This design was run with modified .lib files in place of the original ASAP7 PDK's. Gate delays, capacitances and power were changed (see the excerpt below), so these are not the results of the original ASAP7. The PDK's .lef, .gds and wire RC files are unchanged.

$ cat config.mk
export PLATFORM = asap7
export DESIGN_NAME = pipe_opcode_tracker
export DESIGN_NICKNAME = d
export VERILOG_FILES = /design/src/rtl/pipe_opcode_tracker.sv
export SDC_FILE = /design/constraint.sdc
export NUM_CORES = 1
export LEC_CHECK = 0
export BC_NLDM_LIB_FILES = /design/modified/asap7sc7p5t_AO_RVT_FF_nldm_211120.lib /design/modified/asap7sc7p5t_INVBUF_RVT_FF_nldm_220122.lib /design/modified/asap7sc7p5t_OA_RVT_FF_nldm_211120.lib /design/modified/asap7sc7p5t_SIMPLE_RVT_FF_nldm_211120.lib /design/modified/asap7sc7p5t_SEQ_RVT_FF_nldm_220123.lib
export BUFFER_PORTS_ARGS = -buffer_cell BUFx2_ASAP7_75t_R
export CELL_PAD_IN_SITES_DETAIL_PLACEMENT = 1
export CELL_PAD_IN_SITES_GLOBAL_PLACEMENT = 2
export CORE_ASPECT_RATIO = 1.75
export CORE_MARGIN = 2
export CORE_UTILIZATION = 35
export CORNER = BC
export DETAILED_ROUTE_END_ITERATION = 12
export PLACE_DENSITY_LB_ADDON = 0.1
export SETUP_SLACK_MARGIN = 2.0
export SYNTH_ARGS = -nofsm -noshare
export SYNTH_HDL_FRONTEND = slang
export SYNTH_SLANG_ARGS = --single-unit
$ cat constraint.sdc
# times in ps, capacitances in fF
create_clock -name clk -period 780 [get_ports clk]
set_clock_uncertainty 5 [all_clocks]
set_input_delay 117 -clock clk [delete_from_list [all_inputs] [get_ports clk]]
set_output_delay 117 -clock clk [all_outputs]
set_load 2 [all_outputs]
$ cat src/rtl/pipe_opcode_tracker.sv
`default_nettype none
// ============================================================================
// Module   : pipe_opcode_tracker
// Brief    : Tracks opcodes through a 5-stage pipeline with stall/flush control.
// Revision : 1.0
// ============================================================================
module pipe_opcode_tracker #(
    parameter int             OPW       = 7,
    parameter logic [OPW-1:0] BUBBLE    = '0,
    parameter logic [OPW-1:0] LOAD_OP   = OPW'(3),
    parameter int             STALL_MAX = 8
) (
    input  logic           clk,
    input  logic           rst_n,
    input  logic           in_valid,
    input  logic [OPW-1:0] in_opcode,
    output logic           in_ready,
    input  logic           stall,
    input  logic           flush,
    output logic [OPW-1:0] fetch,
    output logic [OPW-1:0] decode,
    output logic [OPW-1:0] exec,
    output logic [OPW-1:0] mem,
    output logic [OPW-1:0] wb,
    output logic [1:0]     pipeline_state,
    output logic           empty,
    output logic [15:0]    retired,
    output logic [15:0]    stall_cycles,
    output logic           stall_err
);

    localparam int             RUNW    = $clog2(STALL_MAX + 1);
    localparam logic [RUNW-1:0] RUN_MAX = RUNW'(STALL_MAX);

    logic [OPW-1:0]  fetch_nx;
    logic [OPW-1:0]  decode_nx;
    logic [OPW-1:0]  exec_nx;
    logic [OPW-1:0]  mem_nx;
    logic [OPW-1:0]  wb_nx;
    logic [1:0]      state_nx;
    logic            empty_nx;
    logic [RUNW-1:0] stall_run;
    logic [RUNW-1:0] stall_run_nx;

    assign in_ready = !stall && !flush;

    always_comb begin
        // Stall defaults: fetch/decode hold, exec takes a bubble, older slots drain.
        fetch_nx  = fetch;
        decode_nx = decode;
        exec_nx   = BUBBLE;
        mem_nx    = exec;
        wb_nx     = mem;
        if (flush) begin
            fetch_nx  = BUBBLE;
            decode_nx = BUBBLE;
        end else if (!stall) begin
            fetch_nx  = in_valid ? in_opcode : BUBBLE;
            decode_nx = fetch;
            exec_nx   = decode;
        end
    end

    always_comb begin
        state_nx = 2'b00;
        if (decode_nx == LOAD_OP) begin
            state_nx = 2'b01;
        end else if (exec_nx == LOAD_OP) begin
            state_nx = 2'b10;
        end else if (mem_nx == LOAD_OP) begin
            state_nx = 2'b11;
        end
        empty_nx = (fetch_nx == BUBBLE) && (decode_nx == BUBBLE) && (exec_nx == BUBBLE)
                && (mem_nx == BUBBLE) && (wb_nx == BUBBLE);
    end

    always_comb begin
        stall_run_nx = '0;
        if (stall) begin
            stall_run_nx = (stall_run == RUN_MAX) ? stall_run : stall_run + RUNW'(1);
        end
    end

    always_ff @(posedge clk) begin
        if (!rst_n) begin
            fetch          <= BUBBLE;
            decode         <= BUBBLE;
            exec           <= BUBBLE;
            mem            <= BUBBLE;
            wb             <= BUBBLE;
            pipeline_state <= 2'b00;
            empty          <= 1'b1;
            retired        <= '0;
            stall_cycles   <= '0;
            stall_run      <= '0;
            stall_err      <= 1'b0;
        end else begin
            fetch          <= fetch_nx;
            decode         <= decode_nx;
            exec           <= exec_nx;
            mem            <= mem_nx;
            wb             <= wb_nx;
            pipeline_state <= state_nx;
            empty          <= empty_nx;
            stall_run      <= stall_run_nx;
            if ((wb != BUBBLE) && (retired != 16'hFFFF)) begin
                retired <= retired + 16'd1;
            end
            if (stall && (stall_cycles != 16'hFFFF)) begin
                stall_cycles <= stall_cycles + 16'd1;
            end
            if (stall && (stall_run_nx == RUN_MAX)) begin
                stall_err <= 1'b1;
            end
        end
    end

endmodule
`default_nettype wire

$ cat asap7_excerpts/config.mk
# From asap7/config.mk (excerpt)
# The design's config.mk overrides what is set with ?=.
export DONT_USE_CELLS          = *x1p*_ASAP7* *xp*_ASAP7*
export DONT_USE_CELLS          += SDF* ICG*
export IO_PLACER_H             ?= M4
export IO_PLACER_V             ?= M5
export MIN_ROUTING_LAYER       ?= M2
export MIN_CLK_ROUTING_LAYER   ?= M4
export MAX_ROUTING_LAYER       ?= M7
$ cat asap7_excerpts/tech.lef
# From asap7/lef/asap7_tech_1x_201209.lef (excerpt)
LAYER M1
  TYPE ROUTING ;
  DIRECTION VERTICAL ;
  PITCH 0.036 ;
  WIDTH 0.018 ;
END M1
LAYER M2
  TYPE ROUTING ;
  DIRECTION HORIZONTAL ;
  WIDTH 0.018 ;
  PITCH 0.045 0.036 ;
END M2
LAYER M3
  TYPE ROUTING ;
  DIRECTION VERTICAL ;
  PITCH 0.036 ;
  WIDTH 0.018 ;
END M3
LAYER M4
  TYPE ROUTING ;
  DIRECTION HORIZONTAL ;
  PITCH 0.048 ;
  WIDTH 0.024 ;
END M4
LAYER M5
  TYPE ROUTING ;
  DIRECTION VERTICAL ;
  PITCH 0.048 ;
  WIDTH 0.024 ;
END M5
LAYER M6
  TYPE ROUTING ;
  DIRECTION HORIZONTAL ;
  PITCH 0.064 ;
  WIDTH 0.032 ;
END M6
LAYER M7
  TYPE ROUTING ;
  DIRECTION VERTICAL ;
  PITCH 0.064 ;
  WIDTH 0.032 ;
  TYPE ROUTING ;
  DIRECTION VERTICAL ;
END M7
# From asap7/lef/asap7sc7p5t_28_R_1x_220121a.lef (excerpt)
SITE asap7sc7p5t
  CLASS CORE ;
  SIZE 0.054 BY 0.270 ;
END asap7sc7p5t
$ cat asap7_excerpts/setRC.tcl
# From asap7/setRC.tcl (excerpt)
# Resistance in kohm and capacitance in fF, per um of wire. Final timing uses extracted values instead.
set_layer_rc -layer M2 -resistance 4.62311E-02 -capacitance 1.84542E-01
set_layer_rc -layer M3 -resistance 3.63251E-02 -capacitance 1.53955E-01
set_layer_rc -layer M4 -resistance 2.03083E-02 -capacitance 1.89434E-01
set_layer_rc -layer M5 -resistance 1.93005E-02 -capacitance 1.71593E-01
set_layer_rc -layer M6 -resistance 1.18619E-02 -capacitance 1.76146E-01
set_layer_rc -layer M7 -resistance 1.25311E-02 -capacitance 1.47030E-01
set_wire_rc -signal -resistance 3.23151E-02 -capacitance 1.73323E-01
set_wire_rc -clock -resistance 5.13971E-02 -capacitance 1.44549E-01
$ cat asap7_excerpts/modified/cells.lib
/* modified .lib: these are not the original PDK's values */
/* Excerpt of the modified library that the flow read. Cells: for some kinds of gate, the type with
   the most total area after synthesis of the first run. Some cells of the worst setup path after
   synthesis of the first run are included. Delay tables are given for some arcs of that path, cut
   to the rows and columns near its slews and loads. Of an arc's conditions, only those that set its
   delay on the path are kept. Further tables are examples, with their first few index points only.
   Units and nominal conditions, the same in each file, are given once. Everything else is left out.
   */
/* /design/modified/asap7sc7p5t_AO_RVT_FF_nldm_211120.lib (modified) */
library (asap7sc7p5t_AO_RVT_FF_nldm_211120) {
  delay_model : table_lookup;
  capacitive_load_unit (1,ff);
  leakage_power_unit : "1pW";
  time_unit : "1ps";
  voltage_unit : "1V";
  nom_voltage : 0.77;
  lu_table_template (delay_template_7x7_x1) {
    variable_1 : input_net_transition;
    variable_2 : total_output_net_capacitance;
  }
  cell (AO21x1_ASAP7_75t_R) {
    area : 0.08748;
    leakage_power () {
      value : 72.9934;
    }
    pin (Y) {
      direction : output;
      function : "(A1 * A2) + (B)";
      timing () {
        related_pin : "A1";
        timing_sense : positive_unate;
        timing_type : combinational;
        cell_rise (delay_template_7x7_x1) {
          index_1 ("5, 10, 20");
          index_2 ("0.72, 1.44");
          values ( \
            "15.0127, 17.7822", \
            "16.0817, 18.8557", \
            "17.8515, 20.6763" \
          );
        }
      }
    }
    pin (A1) {
      direction : input;
      capacitance : 0.638608;
      rise_capacitance : 0.638608;
      fall_capacitance : 0.629945;
    }
    pin (A2) {
      direction : input;
      capacitance : 0.653198;
      rise_capacitance : 0.653198;
      fall_capacitance : 0.653021;
    }
    pin (B) {
      direction : input;
      capacitance : 0.653497;
      rise_capacitance : 0.645623;
      fall_capacitance : 0.653497;
    }
  }
}
/* /design/modified/asap7sc7p5t_INVBUF_RVT_FF_nldm_220122.lib (modified) */
library (asap7sc7p5t_INVBUF_RVT_FF_nldm_211120) {
  lu_table_template (delay_template_7x7_x1) {
    variable_1 : input_net_transition;
    variable_2 : total_output_net_capacitance;
  }
  power_lut_template (power_template_7x7_x1) {
    variable_1 : input_transition_time;
    variable_2 : total_output_net_capacitance;
  }
  cell (BUFx2_ASAP7_75t_R) {
    area : 0.0729;
    leakage_power () {
      value : 77.411;
    }
    pin (Y) {
      direction : output;
      function : "A";
    }
    pin (A) {
      direction : input;
      capacitance : 0.54819;
      rise_capacitance : 0.54819;
      fall_capacitance : 0.547871;
    }
  }
  cell (BUFx6f_ASAP7_75t_R) {
    area : 0.1458;
    pin (Y) {
      direction : output;
      function : "A";
      timing () {
        related_pin : "A";
        timing_sense : positive_unate;
        timing_type : combinational;
        cell_fall (delay_template_7x7_x1) {
          index_1 ("10, 20");
          index_2 ("2.88, 5.76, 11.52");
          values ( \
            "20.7159, 23.2254, 27.5048", \
            "25.4829, 28.0313, 32.2323" \
          );
        }
      }
    }
    pin (A) {
      direction : input;
      capacitance : 1.2665;
      rise_capacitance : 1.2665;
      fall_capacitance : 1.26314;
    }
  }
  cell (INVx1_ASAP7_75t_R) {
    area : 0.04374;
    leakage_power () {
      value : 19.2436;
    }
    pin (Y) {
      direction : output;
      function : "!A";
      timing () {
        related_pin : "A";
        timing_sense : negative_unate;
        timing_type : combinational;
        cell_rise (delay_template_7x7_x1) {
          index_1 ("5, 10, 20");
          index_2 ("0.72, 1.44");
          values ( \
            "7.1558, 9.8767", \
            "9.19217, 12.1936", \
            "12.074, 16.0609" \
          );
        }
      }
      internal_power () {
        related_pin : "A";
        rise_power (power_template_7x7_x1) {
          index_1 ("5, 10, 20");
          index_2 ("0.72, 1.44");
          values ( \
            "0.0858627, 0.0884307", \
            "0.0826711, 0.0842166", \
            "0.0837859, 0.0843898" \
          );
        }
      }
    }
    pin (A) {
      direction : input;
      capacitance : 0.478601;
      rise_capacitance : 0.478575;
      fall_capacitance : 0.478601;
    }
  }
}
/* /design/modified/asap7sc7p5t_OA_RVT_FF_nldm_211120.lib (modified) */
library (asap7sc7p5t_OA_RVT_FF_nldm_211120) {
  lu_table_template (delay_template_7x7_x1) {
    variable_1 : input_net_transition;
    variable_2 : total_output_net_capacitance;
  }
  cell (OA211x2_ASAP7_75t_R) {
    area : 0.11664;
    pin (Y) {
      direction : output;
      function : "(A1 * B * C) + (A2 * B * C)";
      timing () {
        related_pin : "B";
        timing_sense : positive_unate;
        timing_type : combinational;
        when : "(A1 * A2 * C)";
        cell_fall (delay_template_7x7_x1) {
          index_1 ("5, 10, 20");
          index_2 ("1.44, 2.88, 5.76");
          values ( \
            "37.8449, 42.1057, 48.8739", \
            "40.1887, 44.4445, 51.2283", \
            "44.8177, 49.0796, 55.866" \
          );
        }
      }
    }
    pin (A1) {
      direction : input;
      capacitance : 0.438344;
      rise_capacitance : 0.434678;
      fall_capacitance : 0.438344;
    }
    pin (A2) {
      direction : input;
      capacitance : 0.462039;
      rise_capacitance : 0.461754;
      fall_capacitance : 0.462039;
    }
    pin (B) {
      direction : input;
      capacitance : 0.353984;
      rise_capacitance : 0.353984;
      fall_capacitance : 0.348536;
    }
    pin (C) {
      direction : input;
      capacitance : 0.362281;
      rise_capacitance : 0.362281;
      fall_capacitance : 0.355705;
    }
  }
  cell (OAI21x1_ASAP7_75t_R) {
    area : 0.11664;
    leakage_power () {
      value : 43.0401;
    }
    pin (Y) {
      direction : output;
      function : "(!A1 * !A2) + (!B)";
      timing () {
        related_pin : "A1";
        timing_sense : negative_unate;
        timing_type : combinational;
        cell_rise (delay_template_7x7_x1) {
          index_1 ("10, 20");
          index_2 ("2.88, 5.76");
          values ( \
            "21.8059, 32.6346", \
            "26.5771, 37.4942" \
          );
        }
      }
      timing () {
        related_pin : "A2";
        timing_sense : negative_unate;
        timing_type : combinational;
        cell_fall (delay_template_7x7_x1) {
          index_1 ("5, 10, 20, 40");
          index_2 ("0.72, 1.44");
          values ( \
            "9.08824, 11.2854", \
            "10.419, 12.7619", \
            "12.381, 15.0282", \
            "15.0492, 18.3193" \
          );
        }
      }
    }
    pin (A1) {
      direction : input;
      capacitance : 1.00376;
      rise_capacitance : 1.00376;
      fall_capacitance : 0.992185;
    }
    pin (A2) {
      direction : input;
      capacitance : 0.873925;
      rise_capacitance : 0.872864;
      fall_capacitance : 0.873925;
    }
    pin (B) {
      direction : input;
      capacitance : 1.1169;
      rise_capacitance : 1.1164;
      fall_capacitance : 1.1169;
    }
  }
}
/* /design/modified/asap7sc7p5t_SIMPLE_RVT_FF_nldm_211120.lib (modified) */
library (asap7sc7p5t_SIMPLE_RVT_FF_nldm_250407) {
  lu_table_template (delay_template_7x7) {
    variable_1 : input_net_transition;
    variable_2 : total_output_net_capacitance;
  }
  power_lut_template (power_template_7x7) {
    variable_1 : input_transition_time;
    variable_2 : total_output_net_capacitance;
  }
  cell (AND2x2_ASAP7_75t_R) {
    area : 0.08748;
    cell_leakage_power : 46.6086;
    leakage_power () {
      value : 46.6086;
    }
    pin (Y) {
      direction : output;
      function : "(A * B)";
      timing () {
        related_pin : "A";
        timing_sense : positive_unate;
        timing_type : combinational;
        cell_rise (delay_template_7x7) {
          index_1 ("5, 10");
          index_2 ("1.44, 2.88, 5.76");
          values ( \
            "19.4975, 22.8361, 28.5951", \
            "20.7989, 24.1343, 29.8858" \
          );
        }
      }
      internal_power () {
        related_pin : "B";
        rise_power (power_template_7x7) {
          index_1 ("5, 10, 20");
          index_2 ("1.44, 2.88");
          values ( \
            "0.415781, 0.429666", \
            "0.409494, 0.421631", \
            "0.401582, 0.409089" \
          );
        }
      }
    }
    pin (A) {
      direction : input;
      capacitance : 0.429801;
      rise_capacitance : 0.429801;
      fall_capacitance : 0.421219;
    }
    pin (B) {
      direction : input;
      capacitance : 0.438528;
      rise_capacitance : 0.437866;
      fall_capacitance : 0.438528;
    }
  }
  cell (NAND2x1_ASAP7_75t_R) {
    area : 0.08748;
    cell_leakage_power : 67.181;
    leakage_power () {
      value : 67.181;
    }
    pin (Y) {
      direction : output;
      function : "(!A) + (!B)";
      timing () {
        related_pin : "A";
        timing_sense : negative_unate;
        timing_type : combinational;
        cell_rise (delay_template_7x7) {
          index_1 ("5, 10, 20");
          index_2 ("0.72, 1.44");
          values ( \
            "7.91004, 9.95234", \
            "9.58186, 11.6364", \
            "12.5402, 14.9847" \
          );
        }
      }
    }
    pin (A) {
      direction : input;
      capacitance : 0.744496;
      rise_capacitance : 0.744496;
      fall_capacitance : 0.721264;
    }
    pin (B) {
      direction : input;
      capacitance : 0.745579;
      rise_capacitance : 0.744469;
      fall_capacitance : 0.745579;
    }
  }
  cell (NOR2x1_ASAP7_75t_R) {
    area : 0.08748;
    cell_leakage_power : 22.4777;
    leakage_power () {
      value : 22.4777;
    }
    pin (Y) {
      direction : output;
      function : "(!A * !B)";
      timing () {
        related_pin : "A";
        timing_sense : negative_unate;
        timing_type : combinational;
        cell_rise (delay_template_7x7) {
          index_1 ("5, 10");
          index_2 ("0.72, 1.44");
          values ( \
            "6.10934, 7.81028", \
            "7.20671, 8.96194" \
          );
        }
      }
    }
    pin (A) {
      direction : input;
      capacitance : 1.08944;
      rise_capacitance : 1.05275;
      fall_capacitance : 1.08944;
    }
    pin (B) {
      direction : input;
      capacitance : 1.10419;
      rise_capacitance : 1.10419;
      fall_capacitance : 1.10223;
    }
  }
  cell (OR3x1_ASAP7_75t_R) {
    area : 0.08748;
    cell_leakage_power : 49.5086;
    leakage_power () {
      value : 49.5086;
    }
    pin (Y) {
      direction : output;
      function : "(A) + (B) + (C)";
    }
    pin (A) {
      direction : input;
      capacitance : 0.45105;
      rise_capacitance : 0.45105;
      fall_capacitance : 0.450202;
    }
    pin (B) {
      direction : input;
      capacitance : 0.423099;
      rise_capacitance : 0.415007;
      fall_capacitance : 0.423099;
    }
    pin (C) {
      direction : input;
      capacitance : 0.445925;
      rise_capacitance : 0.436882;
      fall_capacitance : 0.445925;
    }
  }
  cell (OR4x1_ASAP7_75t_R) {
    area : 0.10206;
    pin (Y) {
      direction : output;
      function : "(A) + (B) + (C) + (D)";
      timing () {
        related_pin : "A";
        timing_sense : positive_unate;
        timing_type : combinational;
        cell_fall (delay_template_7x7) {
          index_1 ("10, 20, 40");
          index_2 ("0.72, 1.44");
          values ( \
            "31.1663, 35.1102", \
            "34.8717, 38.7965", \
            "41.5537, 45.6169" \
          );
        }
      }
    }
    pin (A) {
      direction : input;
      capacitance : 0.453282;
      rise_capacitance : 0.453282;
      fall_capacitance : 0.452212;
    }
    pin (B) {
      direction : input;
      capacitance : 0.423415;
      rise_capacitance : 0.415479;
      fall_capacitance : 0.423415;
    }
    pin (C) {
      direction : input;
      capacitance : 0.42251;
      rise_capacitance : 0.41377;
      fall_capacitance : 0.42251;
    }
    pin (D) {
      direction : input;
      capacitance : 0.435006;
      rise_capacitance : 0.425502;
      fall_capacitance : 0.435006;
    }
  }
  cell (OR5x1_ASAP7_75t_R) {
    area : 0.11664;
    pin (Y) {
      direction : output;
      function : "(A) + (B) + (C) + (D) + (E)";
      timing () {
        related_pin : "E";
        timing_sense : positive_unate;
        timing_type : combinational;
        cell_fall (delay_template_7x7) {
          index_1 ("5, 10, 20");
          index_2 ("0.72, 1.44, 2.88");
          values ( \
            "43.1664, 47.5163, 54.574", \
            "44.3111, 48.6502, 55.7228", \
            "46.3037, 50.6462, 57.7089" \
          );
        }
      }
    }
    pin (A) {
      direction : input;
      capacitance : 0.391465;
      rise_capacitance : 0.391465;
      fall_capacitance : 0.390151;
    }
    pin (B) {
      direction : input;
      capacitance : 0.36051;
      rise_capacitance : 0.352648;
      fall_capacitance : 0.36051;
    }
    pin (C) {
      direction : input;
      capacitance : 0.359127;
      rise_capacitance : 0.350884;
      fall_capacitance : 0.359127;
    }
    pin (D) {
      direction : input;
      capacitance : 0.359407;
      rise_capacitance : 0.350523;
      fall_capacitance : 0.359407;
    }
    pin (E) {
      direction : input;
      capacitance : 0.387538;
      rise_capacitance : 0.378088;
      fall_capacitance : 0.387538;
    }
  }
  cell (XNOR2x2_ASAP7_75t_R) {
    area : 0.16038;
    cell_leakage_power : 77.1825;
    leakage_power () {
      value : 77.1825;
    }
    pin (Y) {
      direction : output;
      function : "(A * B) + (!A * !B)";
      timing () {
        related_pin : "A";
        timing_sense : non_unate;
        timing_type : combinational;
        cell_rise (delay_template_7x7) {
          index_1 ("5, 10, 20");
          index_2 ("1.44, 2.88, 5.76");
          values ( \
            "19.2838, 21.3925, 25.1784", \
            "20.3584, 22.4721, 26.2541", \
            "22.239, 24.35, 28.1418" \
          );
        }
      }
    }
    pin (A) {
      direction : input;
      capacitance : 0.984838;
      rise_capacitance : 0.979005;
      fall_capacitance : 0.984838;
    }
    pin (B) {
      direction : input;
      capacitance : 0.923049;
      rise_capacitance : 0.923049;
      fall_capacitance : 0.835577;
    }
  }
}
/* /design/modified/asap7sc7p5t_SEQ_RVT_FF_nldm_220123.lib (modified) */
library (asap7sc7p5t_SEQ_RVT_FF_nldm_220123) {
  lu_table_template (delay_template_7x7) {
    variable_1 : input_net_transition;
    variable_2 : total_output_net_capacitance;
  }
  power_lut_template (passive_power_template_7x1) {
    variable_1 : input_transition_time;
  }
  cell (DFFHQNx1_ASAP7_75t_R) {
    area : 0.2916;
    leakage_power () {
      value : 113.024;
    }
    pin (QN) {
      direction : output;
      function : "IQN";
      timing () {
        related_pin : "CLK";
        timing_sense : non_unate;
        timing_type : rising_edge;
        cell_fall (delay_template_7x7) {
          index_1 ("5, 10");
          index_2 ("0.72, 1.44");
          values ( \
            "36.7319, 40.7995", \
            "38.4704, 42.5415" \
          );
        }
      }
    }
    pin (CLK) {
      direction : input;
      capacitance : 0.365407;
      rise_capacitance : 0.362214;
      fall_capacitance : 0.365407;
      internal_power () {
        when : "(!D * !QN)";
        fall_power (passive_power_template_7x1) {
          index_1 ("5, 10");
          values ( \
            "0.678842, 0.673363" \
          );
        }
      }
    }
    pin (D) {
      direction : input;
      capacitance : 0.434945;
      rise_capacitance : 0.434945;
      fall_capacitance : 0.433479;
    }
    ff (IQN,IQNN) {
      clocked_on : "CLK";
      next_state : "!D";
    }
  }
}
(results with the modified .lib)
## The excerpt's cells in the synthesized netlist of the first run

Instances and area:

| cell | count | total area (um^2) |
|---|---|---|
| DFFHQNx1 | 75 | 21.870 |
| AND2x2 | 40 | 3.499 |
| INVx1 | 79 | 3.455 |
| OAI21x1 | 15 | 1.750 |
| NAND2x1 | 18 | 1.575 |
| OA211x2 | 13 | 1.516 |
| BUFx2 | 20 | 1.458 |
| XNOR2x2 | 9 | 1.443 |
| OR3x1 | 13 | 1.137 |
| OR5x1 | 9 | 1.050 |
| OR4x1 | 10 | 1.021 |
| NOR2x1 | 11 | 0.962 |
| AO21x1 | 10 | 0.875 |
| BUFx6f | 4 | 0.583 |
| other types (15) | 73 | 7.873 |
| total | 399 | 50.068 |

## Worst setup path after synthesis of the first run, arc by arc

No wires, ideal clock.

| start of the path | value |
|---|---|
| path kind | register to register |
| clock arrival at the launching flip-flop | 0.0 ps |

Arc by arc:

| cell | timing arc | edge in and out | input slew (ps) | fanout | load (fF) | cell delay (ps) |
|---|---|---|---|---|---|---|
| DFFHQNx1 | CLK->QN | rise->fall | 0.0 | 1 | 1.26 | 38.1 |
| BUFx6f | A->Y | fall->fall | 18.5 | 7 | 5.04 | 26.7 |
| OR4x1 | A->Y | fall->fall | 12.4 | 3 | 1.25 | 35.0 |
| OR5x1 | E->Y | fall->fall | 17.8 | 1 | 1.26 | 49.1 |
| BUFx6f | A->Y | fall->fall | 19.8 | 9 | 5.65 | 27.8 |
| OAI21x1 | A1->Y | fall->rise | 13.2 | 3 | 3.01 | 23.9 |
| BUFx6f | A->Y | rise->rise | 36.3 | 10 | 6.45 | 31.4 |
| OAI21x1 | A2->Y | rise->fall | 16.6 | 1 | 0.35 | 10.4 |
| OA211x2 | B->Y | fall->fall | 15.8 | 1 | 1.26 | 42.3 |
| BUFx6f | A->Y | fall->fall | 16.0 | 1 | 0.43 | 21.4 |

| end of the path | value |
|---|---|
| data arrival time | 306.1 ps |
| data required time | 766.9 ps |
| slack | 460.8 ps |

(results with the modified .lib)
==> flow_summary_export.csv, run 1 <==
group,metric,value,unit
cts,cts_tree,"done",
pwr,switchingPower,54.0,µW
global_routing,grt_overflow_total,0,
cts,cts_hold_buf,0,
logic_synthesis,synthesis.instances,399,
detailed_routing,drc,0,
timing,hold_viol,0,
cts,cts_resized,0,
worst_setup_path,required,658,ps
worst_setup_path,cp-end-kind,"output pin",
job,cap_violations,0,
worst_setup_path,cp_slowest_cell,"BUFx2",
global_routing,m3_usage,0.117,
detailed_routing,ant_nets,0,
worst_hold_path,hp-start,"stall_cycles[5]",
logic_synthesis,ys.flop_type,"DFFHQNx1",
pwr,power_density,3750,mW/mm²
detailed_routing,via_count,3360,
worst_setup_path,cpMostUsedCell,"BUFx2",
layout,drive_gt1_frac,0.376,
worst_setup_path,worstSetupPathType,"in2out",
worst_setup_path,critPathArrivalTime,264,ps
global_routing,grt_pass1_vias,3562,
timing,slew_viol_final,0,
pwr,internal-power,167,µW
cts,cts_buffers,9,
die,io_pins,84,
cts,cts_root_buf,"BUFx4",
logic_synthesis,synth_area_leaders,"DFFHQNx1 44%, AND2x2 7.0%, INVx1 6.9%, AND3x1 5.8%, OAI21x1 3.5%",
global_routing,busiest_layer,"M3",
pwr,leakage,25.5,nW
timing,post-route-period-util,0.495,
run_status,outcome,"finished clean",
logic_synthesis,synth_most_common_cell,"INVx1",
worst_setup_path,cp_max_fo,31,
detailed_routing,routed_wl,1100,µm
timing,max_freq,2590,MHz
layout,final_nets,481,
die,die_w,13.0,µm
global_routing,grt_max_degree,56,
cts,clk_latency,74,ps
logic_synthesis,synth_common_cells,"79 x INVx1, 75 x DFFHQNx1, 40 x AND2x2",
cts,postCtsSetupBuffers,0,
worst_setup_path,rrSetupSlack,452,ps
die,start_util,0.357,
timing,worst_pin_slew,195,ps
logic_synthesis,ys_seq_elements,75,
pwr,power,221,µW
timing,rsz0062_at_grt,"false",
worst_hold_path,hold_class,"reg2reg",
timing,relSlewSlack,0.390,
logic_synthesis,synth_area_per_cell,0.125,µm²
pwr,seqPwrFrac,0.620,
placement,gp_congestion,0.527,
timing,setup_viol,0,
worst_setup_path,slowest_delay,57,ps
cts,clock_sinks,75,
placement,io_buffer_count,83,
worst_setup_path,critPathLaunch,"stall",
die,rows,58,
logic_synthesis,synth_top_area_frac,0.437,
pwr,combPwrFrac,0.068,
die,core,140,µm²
worst_setup_path,worstReg2RegEnd,"retired[4]",
logic_synthesis,syn-cell-area,50.1,µm²
cts,clock_path_buffers,2,
global_routing,use_m2,0.0934,
logic_synthesis,synth_top_area_cell,"DFFHQNx1",
worst_setup_path,path_cells,"BUFx2 -> NOR2x1 -> BUFx2",
detailed_routing,avgRoutedWirePerCell,1.86,µm
cts,path_clk_slew,26,ps
logic_synthesis,ys_seq_area_frac,0.437,
logic_synthesis,yosys_warnings,1,
global_routing,grt_first_pass_wirelength,1760,µm
timing,fin_tns_setup,0,ps
pwr,peakVddDrop,0.828,mV
placement,hpwlAfterDp,872,µm
worst_setup_path,r2r_start,"retired[0]",
worst_setup_path,r2r_cells,5,
layout,antenna_cells,0,
global_routing,grt_usage,0.0532,
detailed_routing,drt_iter0_drc,105,
logic_synthesis,synth_cell_types,29,
timing,period_needed,386,ps
detailed_routing,vias_per_cell,5.69,
die,dieArea,258,µm²
die,die_h,19.8,µm
layout,fin_util,0.420,
logic_synthesis,synthesis.nets,411,
pwr,pwr-share-clk,0.312,
logic_synthesis,postSynth.asyncResetShare,0,
global_routing,grtUsagem4,0.0272,
worst_setup_path,startpoint_type,"input port",
cts,cts_htree_levels,3,
worst_setup_path,endpoint,"in_ready",
pwr,swShare,0.244,
detailed_routing,first_pass_iters,3,
layout,area_delta_synth_final,17.7,%
sequential cells by signal (all words and copies together), names as in the netlist:
register and count:
fetch 7, wb 7, stall_err 1, empty 1
exec 7, stall_cycles 16, decode 7, pipeline_state 2
retired 16, stall_run 4, mem 7
stage by stage:
| stage | hold WS, ps | instances | instance area, µm² | worst slack, ps |
|---|---|---|---|---|
| 3_5_place_dp | 41.5 | 574 | 57.5 | 353 |
| 2_1_floorplan | 38.5 | 399 | 50.1 | 461 |
| 6_report | 43.4 | 590 | 58.9 | 394 |
| 5_1_grt | 46.4 | 590 | 58.9 | 388 |
| 4_1_cts | 43.3 | 590 | 58.9 | 398 |
| 3_3_place_gp | 41.7 | 574 | 57.5 | 355 |
worst max-delay path: cells and delay by family:
kind | cells | cell delay (ps)
buffers and inverters | 2 | 97
and+or+nand+nor | 1 | 39
power by group through the flow:
stage          registers (mW)  logic, mW  clock network [mW]
3_3_place_gp            0.142     0.0154                   0
2_1_floorplan           0.142     0.0118                   0
5_1_grt                 0.137     0.0162              0.0756
6_report                0.137     0.0151              0.0689
4_1_cts                 0.137     0.0155              0.0706
3_5_place_dp            0.142     0.0154                   0
per-layer routing:
| metal | routed length (µm) | vias up | share of wire |
|---|---|---|---|
| M5 | 52 | 0 | 0.047 |
| M1 | - | 1435 | - |
| M6 | 0 | 0 | 0 |
| M4 | 98 | 51 | 0.089 |
| M2 | 365 | 1761 | 0.33 |
| M7 | 0 | - | 0 |
| M3 | 583 | 113 | 0.53 |
cells in the final DEF (no fill, tap or decap), types with 2 or more instances in the layout:
master    netlist  final
AND2x2         40     40
AND3x1         33     33
AND4x1          8      8
AND5x1          3      3
AO21x1         10     10
AO31x2          3      3
AOI21x1         5      5
BUFx2          20     83
BUFx4           0      9
DFFHQNx1       75     75
INVx1          79     81
INVx5           0      3
NAND2x1        18     18
NOR2x1         11     11
NOR3x1          2      2
OA211x2        13     13
OA21x2          6      6
OAI21x1        15     15
OR2x2           6      6
OR3x1          13     13
OR4x1          10     10
OR5x1           9      9
XNOR2x2         9      9
layout make-up:
class	count	area, µm²
fill	927	81.4
multi-input combinational	221	22.7
sequential	75	21.9
timing repair buffer	83	6.05
inverter	79	3.46
tap	116	3.38
clock buffer	9	0.919
clock inverter	7	0.554
worst min path at each step:
stage,end,slack [ps],depth (start not counted)
after CTS,stall_cycles[5],43,1
after floorplan,stall_cycles[5],38,1
final,stall_cycles[5],43,1
after global routing,stall_cycles[5],46,1
after global placement,stall_cycles[5],42,1
after detailed placement,stall_cycles[5],41,1
logic make-up after synthesis:
| logic type | share of synthesized area |
|---|---|
| DFF | 0.437 |
| xor gates and xnor gates | 0.0320 |
| AOI/OAI and AO/OA | 0.131 |
| and+or+nand+nor | 0.290 |
| buffers and inverters | 0.110 |
Power figures use the tool's default switching activity.
==> inputs of run 2 (changes only) <==
--- a/config.mk
+++ b/config.mk
@@ -5,6 +5,7 @@
 export SDC_FILE = /design/constraint.sdc
 export NUM_CORES = 1
 export LEC_CHECK = 0
+export ABC_AREA = 1
 export BC_NLDM_LIB_FILES = /design/modified/asap7sc7p5t_AO_RVT_FF_nldm_211120.lib /design/modified/asap7sc7p5t_INVBUF_RVT_FF_nldm_220122.lib /design/modified/asap7sc7p5t_OA_RVT_FF_nldm_211120.lib /design/modified/asap7sc7p5t_SIMPLE_RVT_FF_nldm_211120.lib /design/modified/asap7sc7p5t_SEQ_RVT_FF_nldm_220123.lib
 export BUFFER_PORTS_ARGS = -buffer_cell BUFx2_ASAP7_75t_R
 export CELL_PAD_IN_SITES_DETAIL_PLACEMENT = 1
==> constraint.sdc (replaced) <==
# times in ps, capacitances in fF
create_clock -name clk -period 393 [get_ports clk]
set_clock_uncertainty 5 [all_clocks]
set_input_delay 58.95 -clock clk [delete_from_list [all_inputs] [get_ports clk]]
set_output_delay 58.95 -clock clk [all_outputs]
set_load 2 [all_outputs]
(results with the modified .lib)
==> flow_summary_export.csv, run 2 <==
group,metric,value,unit
logic_synthesis,ys_seq_elements,75,
cts,clock_sinks,75,
timing,slew_viol_final,0,
worst_setup_path,slowest_delay,61,ps
global_routing,grt_first_pass_wirelength,2070,µm
detailed_routing,ant_nets,0,
logic_synthesis,synth_area_per_cell,0.120,µm²
detailed_routing,via_count,3867,
worst_setup_path,rrSetupSlack,176,ps
timing,worst_pin_slew,107,ps
detailed_routing,route.m3.wl,700,µm
die,start_util,0.361,
global_routing,grt_overflow_total,0,
global_routing,use_m2,0.0955,
placement,gp_congestion,0.522,
worst_setup_path,crit_buf_inv,2,
layout,drive_gt1_frac,0.245,
timing,fin_tns_setup,0,ps
logic_synthesis,synthesis.instances,520,
layout,final_nets,616,
worst_setup_path,required,329,ps
worst_hold_path,hold_class,"in2reg",
detailed_routing,first_pass_iters,3,
layout,finalNonFillerCells,737,
logic_synthesis,synth_most_common_cell,"NOR2x1",
logic_synthesis,ys.flop_type,"DFFHQNx1",
placement,io_buffer_count,83,
timing,worst_hold_slack,11.3,ps
worst_setup_path,startpoint_type,"register",
pwr,peakVddDrop,1.68,mV
layout,final_common_cell,"NOR2x1",
detailed_routing,routed_wl,1280,µm
placement,hpwlAfterDp,1060,µm
logic_synthesis,syn-cell-area,62.6,µm²
timing,period_needed,254,ps
worst_setup_path,cp_slowest_cell,"DFFHQNx1",
logic_synthesis,synth_common_cells,"136 x NOR2x1, 109 x NAND2x1, 82 x INVx1",
cts,path_clk_slew,24,ps
detailed_routing,drc,0,
worst_setup_path,cp_top_family,"flip-flops",
global_routing,m3_usage,0.120,
worst_setup_path,cp_max_fo,4,
cts,clk_latency,76,ps
cts,cts_hold_buf,0,
layout,reg.largest.list,"retired x16, stall_cycles x16",
die,die_w,14.1,µm
global_routing,grt_pass1_vias,4131,
layout,final_area,72.9,µm²
placement,pre_cts_slack,116,ps
timing,hold_viol,0,
logic_synthesis,yosys_warnings,1,
cts,cts_htree_levels,3,
pwr,power_density,6780,mW/mm²
timing,relSlewSlack,0.667,
global_routing,busiest_layer,"M3",
layout,fillers,1199,
timing,rsz0062_at_grt,"false",
worst_setup_path,critPathArrivalTime,190,ps
job,cap_violations,0,
worst_setup_path,path_cells,"INVx1 -> BUFx2",
worst_setup_path,worstSetupPathType,"reg2out",
layout,final_cell_mix,"136 x NOR2x1, 109 x NAND2x1, 83 x BUFx2, 81 x INVx1, 75 x DFFHQNx1",
detailed_routing,route.m4.wl,87,µm
detailed_routing,drt_iter0_drc,38,
pwr,power,494,µW
detailed_routing,vias_per_cell,5.25,
placement,placed_area,71.0,µm²
cts,cts_root_buf,"BUFx4",
timing,post-route-period-util,0.646,
layout,area_delta_synth_final,16.4,%
timing,setup_viol,0,
cts,cts_resized,0,
die,rows,64,
detailed_routing,avgRoutedWirePerCell,1.74,µm
placement,dp_cells,721,
logic_synthesis,synthesis.nets,532,
logic_synthesis,ys_seq_area_frac,0.349,
cts,clock_path_buffers,2,
global_routing,grt_max_degree,32,
logic_synthesis,synth_cell_types,23,
timing,max_freq,3940,MHz
detailed_routing,wl_m2,456,µm
worst_setup_path,cp-end-kind,"output pin",
die,die_h,21.7,µm
die,core,174,µm²
global_routing,grtUsagem4,0.0248,
logic_synthesis,postSynth.asyncResetShare,0,
logic_synthesis,synth_top_area_cell,"DFFHQNx1",
timing,setup_ws,139,ps
die,dieArea,306,µm²
cts,postCtsSetupBuffers,0,
run_status,outcome,"finished clean",
pwr,leakage,32.1,nW
cts,cts_tree,"done",
global_routing,grt_usage,0.0533,
logic_synthesis,synth_top_area_frac,0.349,
die,io_pins,84,
layout,antenna_cells,0,
logic_synthesis,synth_area_leaders,"DFFHQNx1 35%, NOR2x1 19%, NAND2x1 15%, INVx1 5.7%, NAND3x1 3.8%",
layout,fin_util,0.420,
cts,cts_buffers,9,
-- run 2: changes by cell type after synthesis, moves of 10 or more --
cell     previous run  this run
NOR2x1             11       136
OR4x1              10         0
NAND2x1            18       109
AND2x2             40        13
AND3x1             33         3
NOR3x1              2        15
OA211x2            13         0
AO21x1             10         0
BUFx2              20         7
NAND3x1             1        15
AOI21x1             5        17
OR3x1              13         0
-- run 2: worst paths after layout --
| check | start | to | cells after the start |
|---|---|---|---|
| min reg2reg | exec[5] | mem[5] | 1 |
| max | stall_cycles[4] | stall_cycles[4] | 2 |
| min | in_opcode[5] | fetch[5] | 5 |
| max reg2reg | stall_cycles[8] | stall_cycles[0] | 7 |
-- run 2: worst min-delay path, delay by kind of cell --
family,cells,cell delay (ps)
buffers and inverters,1,17
and+or+nand+nor,4,31
-- run 2: cell type report --
type                            instances  area, µm²  area share
Inverter                               89       4.14      0.0568
Timing Repair Buffer                   87       6.46      0.0886
Sequential cell                        75       21.9       0.300
Multi-Input combinational cell        342       34.8       0.477
Clock buffer                           12       1.59      0.0218
Tap cell                              128       3.73      0.0512
Clock inverter                          4      0.321     0.00440
-- run 2: per-layer routing --
metal  share of wire  vias to the layer above
M6                 0                        0
M5             0.028                        0
M2              0.36                     2014
M4             0.068                       49
M3              0.55                      113
M7                 0                        -
M1                 -                     1691
-- run 2: cells by family (layout without fill, tap and decap cells) --
family / after synthesis / in the layout / share of synthesized area
buf+inv: 103 / 192 / 0.0951
flops: 75 / 75 / 0.349
compound gates: 25 / 25 / 0.0471
xor+xnor: 9 / 9 / 0.0231
simple gates: 308 / 308 / 0.485
-- run 2: power by group --
| part | leakage, nW | switching (mW) | internal, mW |
|---|---|---|---|
| clock network | 1.32 | 0.0878 | 0.0878 |
| logic | 21.6 | 0.0323 | 0.0138 |
| registers | 9.25 | 0.00288 | 0.269 |
| total | 32.1 | 0.123 | 0.371 |
==> inputs of run 3 (changes only) <==
--- a/config.mk
+++ b/config.mk
@@ -5,7 +5,7 @@
 export SDC_FILE = /design/constraint.sdc
 export NUM_CORES = 1
 export LEC_CHECK = 0
-export ABC_AREA = 1
+export ABC_AREA = 0
 export BC_NLDM_LIB_FILES = /design/modified/asap7sc7p5t_AO_RVT_FF_nldm_211120.lib /design/modified/asap7sc7p5t_INVBUF_RVT_FF_nldm_220122.lib /design/modified/asap7sc7p5t_OA_RVT_FF_nldm_211120.lib /design/modified/asap7sc7p5t_SIMPLE_RVT_FF_nldm_211120.lib /design/modified/asap7sc7p5t_SEQ_RVT_FF_nldm_220123.lib
 export BUFFER_PORTS_ARGS = -buffer_cell BUFx2_ASAP7_75t_R
 export CELL_PAD_IN_SITES_DETAIL_PLACEMENT = 1
==> constraint.sdc (replaced) <==
# times in ps, capacitances in fF
create_clock -name clk -period 250 [get_ports clk]
set_clock_uncertainty 5 [all_clocks]
set_input_delay 37.5 -clock clk [delete_from_list [all_inputs] [get_ports clk]]
set_output_delay 37.5 -clock clk [all_outputs]
set_load 2 [all_outputs]
(results with the modified .lib)
==> flow_summary_export.csv, run 3 (synthesized netlist as in run 1, its figures left out) <==
group,metric,value,unit
layout,final_cell_mix,"91 x BUFx2, 80 x INVx1, 75 x DFFHQNx1, 41 x BUFx3, 37 x AND2x2",
detailed_routing,vias_per_cell,5.66,
timing,worst_hold_slack,5.45,ps
detailed_routing,route.m4.wl,95,µm
detailed_routing,drc,0,
die,core,140,µm²
worst_setup_path,cp-end-kind,"register",
layout,drive_gt1_frac,0.439,
global_routing,grt_overflow_total,0,
worst_setup_path,critPathArrivalTime,329,ps
layout,antenna_cells,0,
detailed_routing,routed_wl,1150,µm
pwr,internal-power,539,µW
pwr,leakage,31.9,nW
worst_setup_path,worstSetupPathType,"reg2reg",
layout,reg.largest.list,"retired x16, stall_cycles x16",
die,die_h,19.8,µm
placement,io_buffer_count,83,
worst_setup_path,r2r_cells,6,
cts,path_clk_slew,22,ps
cts,clk_latency,74,ps
placement,gp_congestion,0.541,
worst_hold_path,hold_class,"in2reg",
timing,max_freq,3690,MHz
pwr,switchingPower,162,µW
worst_setup_path,rrSetupSlack,-21,ps
worst_setup_path,cp_slowest_cell,"OR5x1",
worst_setup_path,r2r_start,"retired[9]",
die,dieArea,258,µm²
run_status,violations,"setup timing",
die,start_util,0.357,
global_routing,grt_max_degree,30,
worst_setup_path,endpoint,"retired[0]",
cts,cts_buffers,9,
timing,relSlewSlack,0.708,
timing,rsz0062_at_grt,"true",
detailed_routing,avgRoutedWirePerCell,1.80,µm
detailed_routing,ant_nets,0,
global_routing,grt_first_pass_wirelength,1850,µm
layout,fin_util,0.455,
layout,final_common_cell,"BUFx2",
cts,clock_path_buffers,2,
timing,setup_ws,-21.3,ps
pwr,power,701,µW
placement,hpwlAfterDp,946,µm
global_routing,grt_pass1_vias,3848,
worst_setup_path,cp_max_fo,10,
worst_setup_path,critPathLaunch,"retired[9]",
worst_setup_path,worstReg2RegEnd,"retired[0]",
global_routing,grt_usage,0.0560,
timing,setup_viol,13,
timing,post-route-period-util,1.09,
cts,cts_tree,"done",
detailed_routing,wl_m2,374,µm
detailed_routing,via_count,3632,
detailed_routing,drt_iter0_drc,89,
worst_setup_path,path_cells,"OR5x1 -> OR4x2 -> OAI21x1 -> BUFx6f -> OAI21x1 -> AOI21x1",
worst_setup_path,cpMostUsedCell,"OAI21x1",
die,io_pins,84,
timing,period_needed,271,ps
cts,clock_sinks,75,
cts,cts_htree_levels,3,
run_status,outcome,"finished, violations left",
placement,pre_cts_slack,-23.5,ps
pwr,power_density,11000,mW/mm²
pwr,combPwrFrac,0.080,
detailed_routing,route.m3.wl,630,µm
worst_setup_path,required,307,ps
worst_setup_path,slowest_delay,51,ps
detailed_routing,first_pass_iters,4,
pwr,swShare,0.231,
timing,hold_viol,0,
timing,slew_viol_final,0,
die,rows,58,
cts,cts_root_buf,"BUFx4",
timing,worst_pin_slew,93.5,ps
pwr,seqPwrFrac,0.608,
layout,final_nets,534,
worst_setup_path,startpoint_type,"register",
pwr,pwr-share-clk,0.312,
die,die_w,13.0,µm
pwr,peakVddDrop,3.26,mV
job,cap_violations,0,
layout,area_delta_synth_final,27.5,%
run 3: cell count changes in the layout (fill, tap and decap cells not counted), moves of 10 or more:
| cell | before | now |
|---|---|---|
| NOR2x1 | 136 | 11 |
| NAND2x1 | 109 | 18 |
| BUFx3 | 3 | 41 |
| AND3x1 | 3 | 33 |
| AND2x2 | 13 | 37 |
| NAND3x1 | 15 | 1 |
| NOR3x1 | 15 | 2 |
| OA211x2 | 0 | 13 |
| OR3x1 | 0 | 13 |
| AOI21x1 | 17 | 5 |
| AO21x1 | 0 | 10 |
| OR4x1 | 0 | 10 |
run 3: metal layers:
metal | vias up | global-route usage | part of all wire
M4 | 52 | 0.0283 | 0.082
M6 | 0 | 0 | 0
M2 | 1925 | 0.0939 | 0.32
M7 | - | 0 | 0
M3 | 115 | 0.130 | 0.55
M5 | 0 | 0.0182 | 0.047
M1 | 1540 | - | -
run 3: cell type report:
class                           instances  area (µm²)
Inverter                               79        3.46
Clock inverter                          4       0.306
Sequential cell                        75        21.9
Fill cell                             987        76.5
Clock buffer                           11        1.15
Tap cell                              116        3.38
Multi-Input combinational cell        221        22.9
Timing Repair Buffer                  136        10.8
run 3: worst min path at each step:
stage | slack, ps | from | cells past startpoint | to
2_1_floorplan | 38 | stall_cycles[5] | 1 | stall_cycles[5]
3_3_place_gp | 44 | stall_cycles[15] | 1 | stall_cycles[15]
3_5_place_dp | 43 | stall_cycles[15] | 1 | stall_cycles[15]
4_1_cts | -7 | rst_n | 2 | stall_cycles[14]
5_1_grt | 4 | flush | 4 | fetch[5]
6_report | 5 | flush | 4 | fetch[5]
run 3: critical path, delay by kind of cell, from the launching register on:
kind / cells / cell delay, ps
and+or+nand+nor: 2 / 101
AOI/OAI and AO/OA: 3 / 71
DFF: 1 / 46
buffers and inverters: 1 / 36
run 3: timing repair:
item / CTS / global route
setup endpoints to repair: 14 / 20
hold buffers: 8 / 1
pin swaps: 9 / 5
hold endpoints to repair: 13 / 1
gates resized for setup: 0 / 2
setup buffers: 2 / 5
run 3: power groups by stage:
stage	combinational (mW)	sequential, mW	clock [mW]
floorplan	0.0370	0.443	0
global placement	0.0542	0.444	0
detailed placement	0.0544	0.444	0
CTS	0.0568	0.426	0.226
global route	0.0601	0.427	0.239
finish	0.0561	0.426	0.218
run 3: stage by stage:
stage,std cells,cell area [µm²],setup TNS (ps)
after floorplan,399,50.2,-409
after global placement,613,61.2,-154
after detailed placement,613,61.2,-202
after CTS,638,63.4,-165
after global routing,642,63.8,-276
final,642,63.8,-165
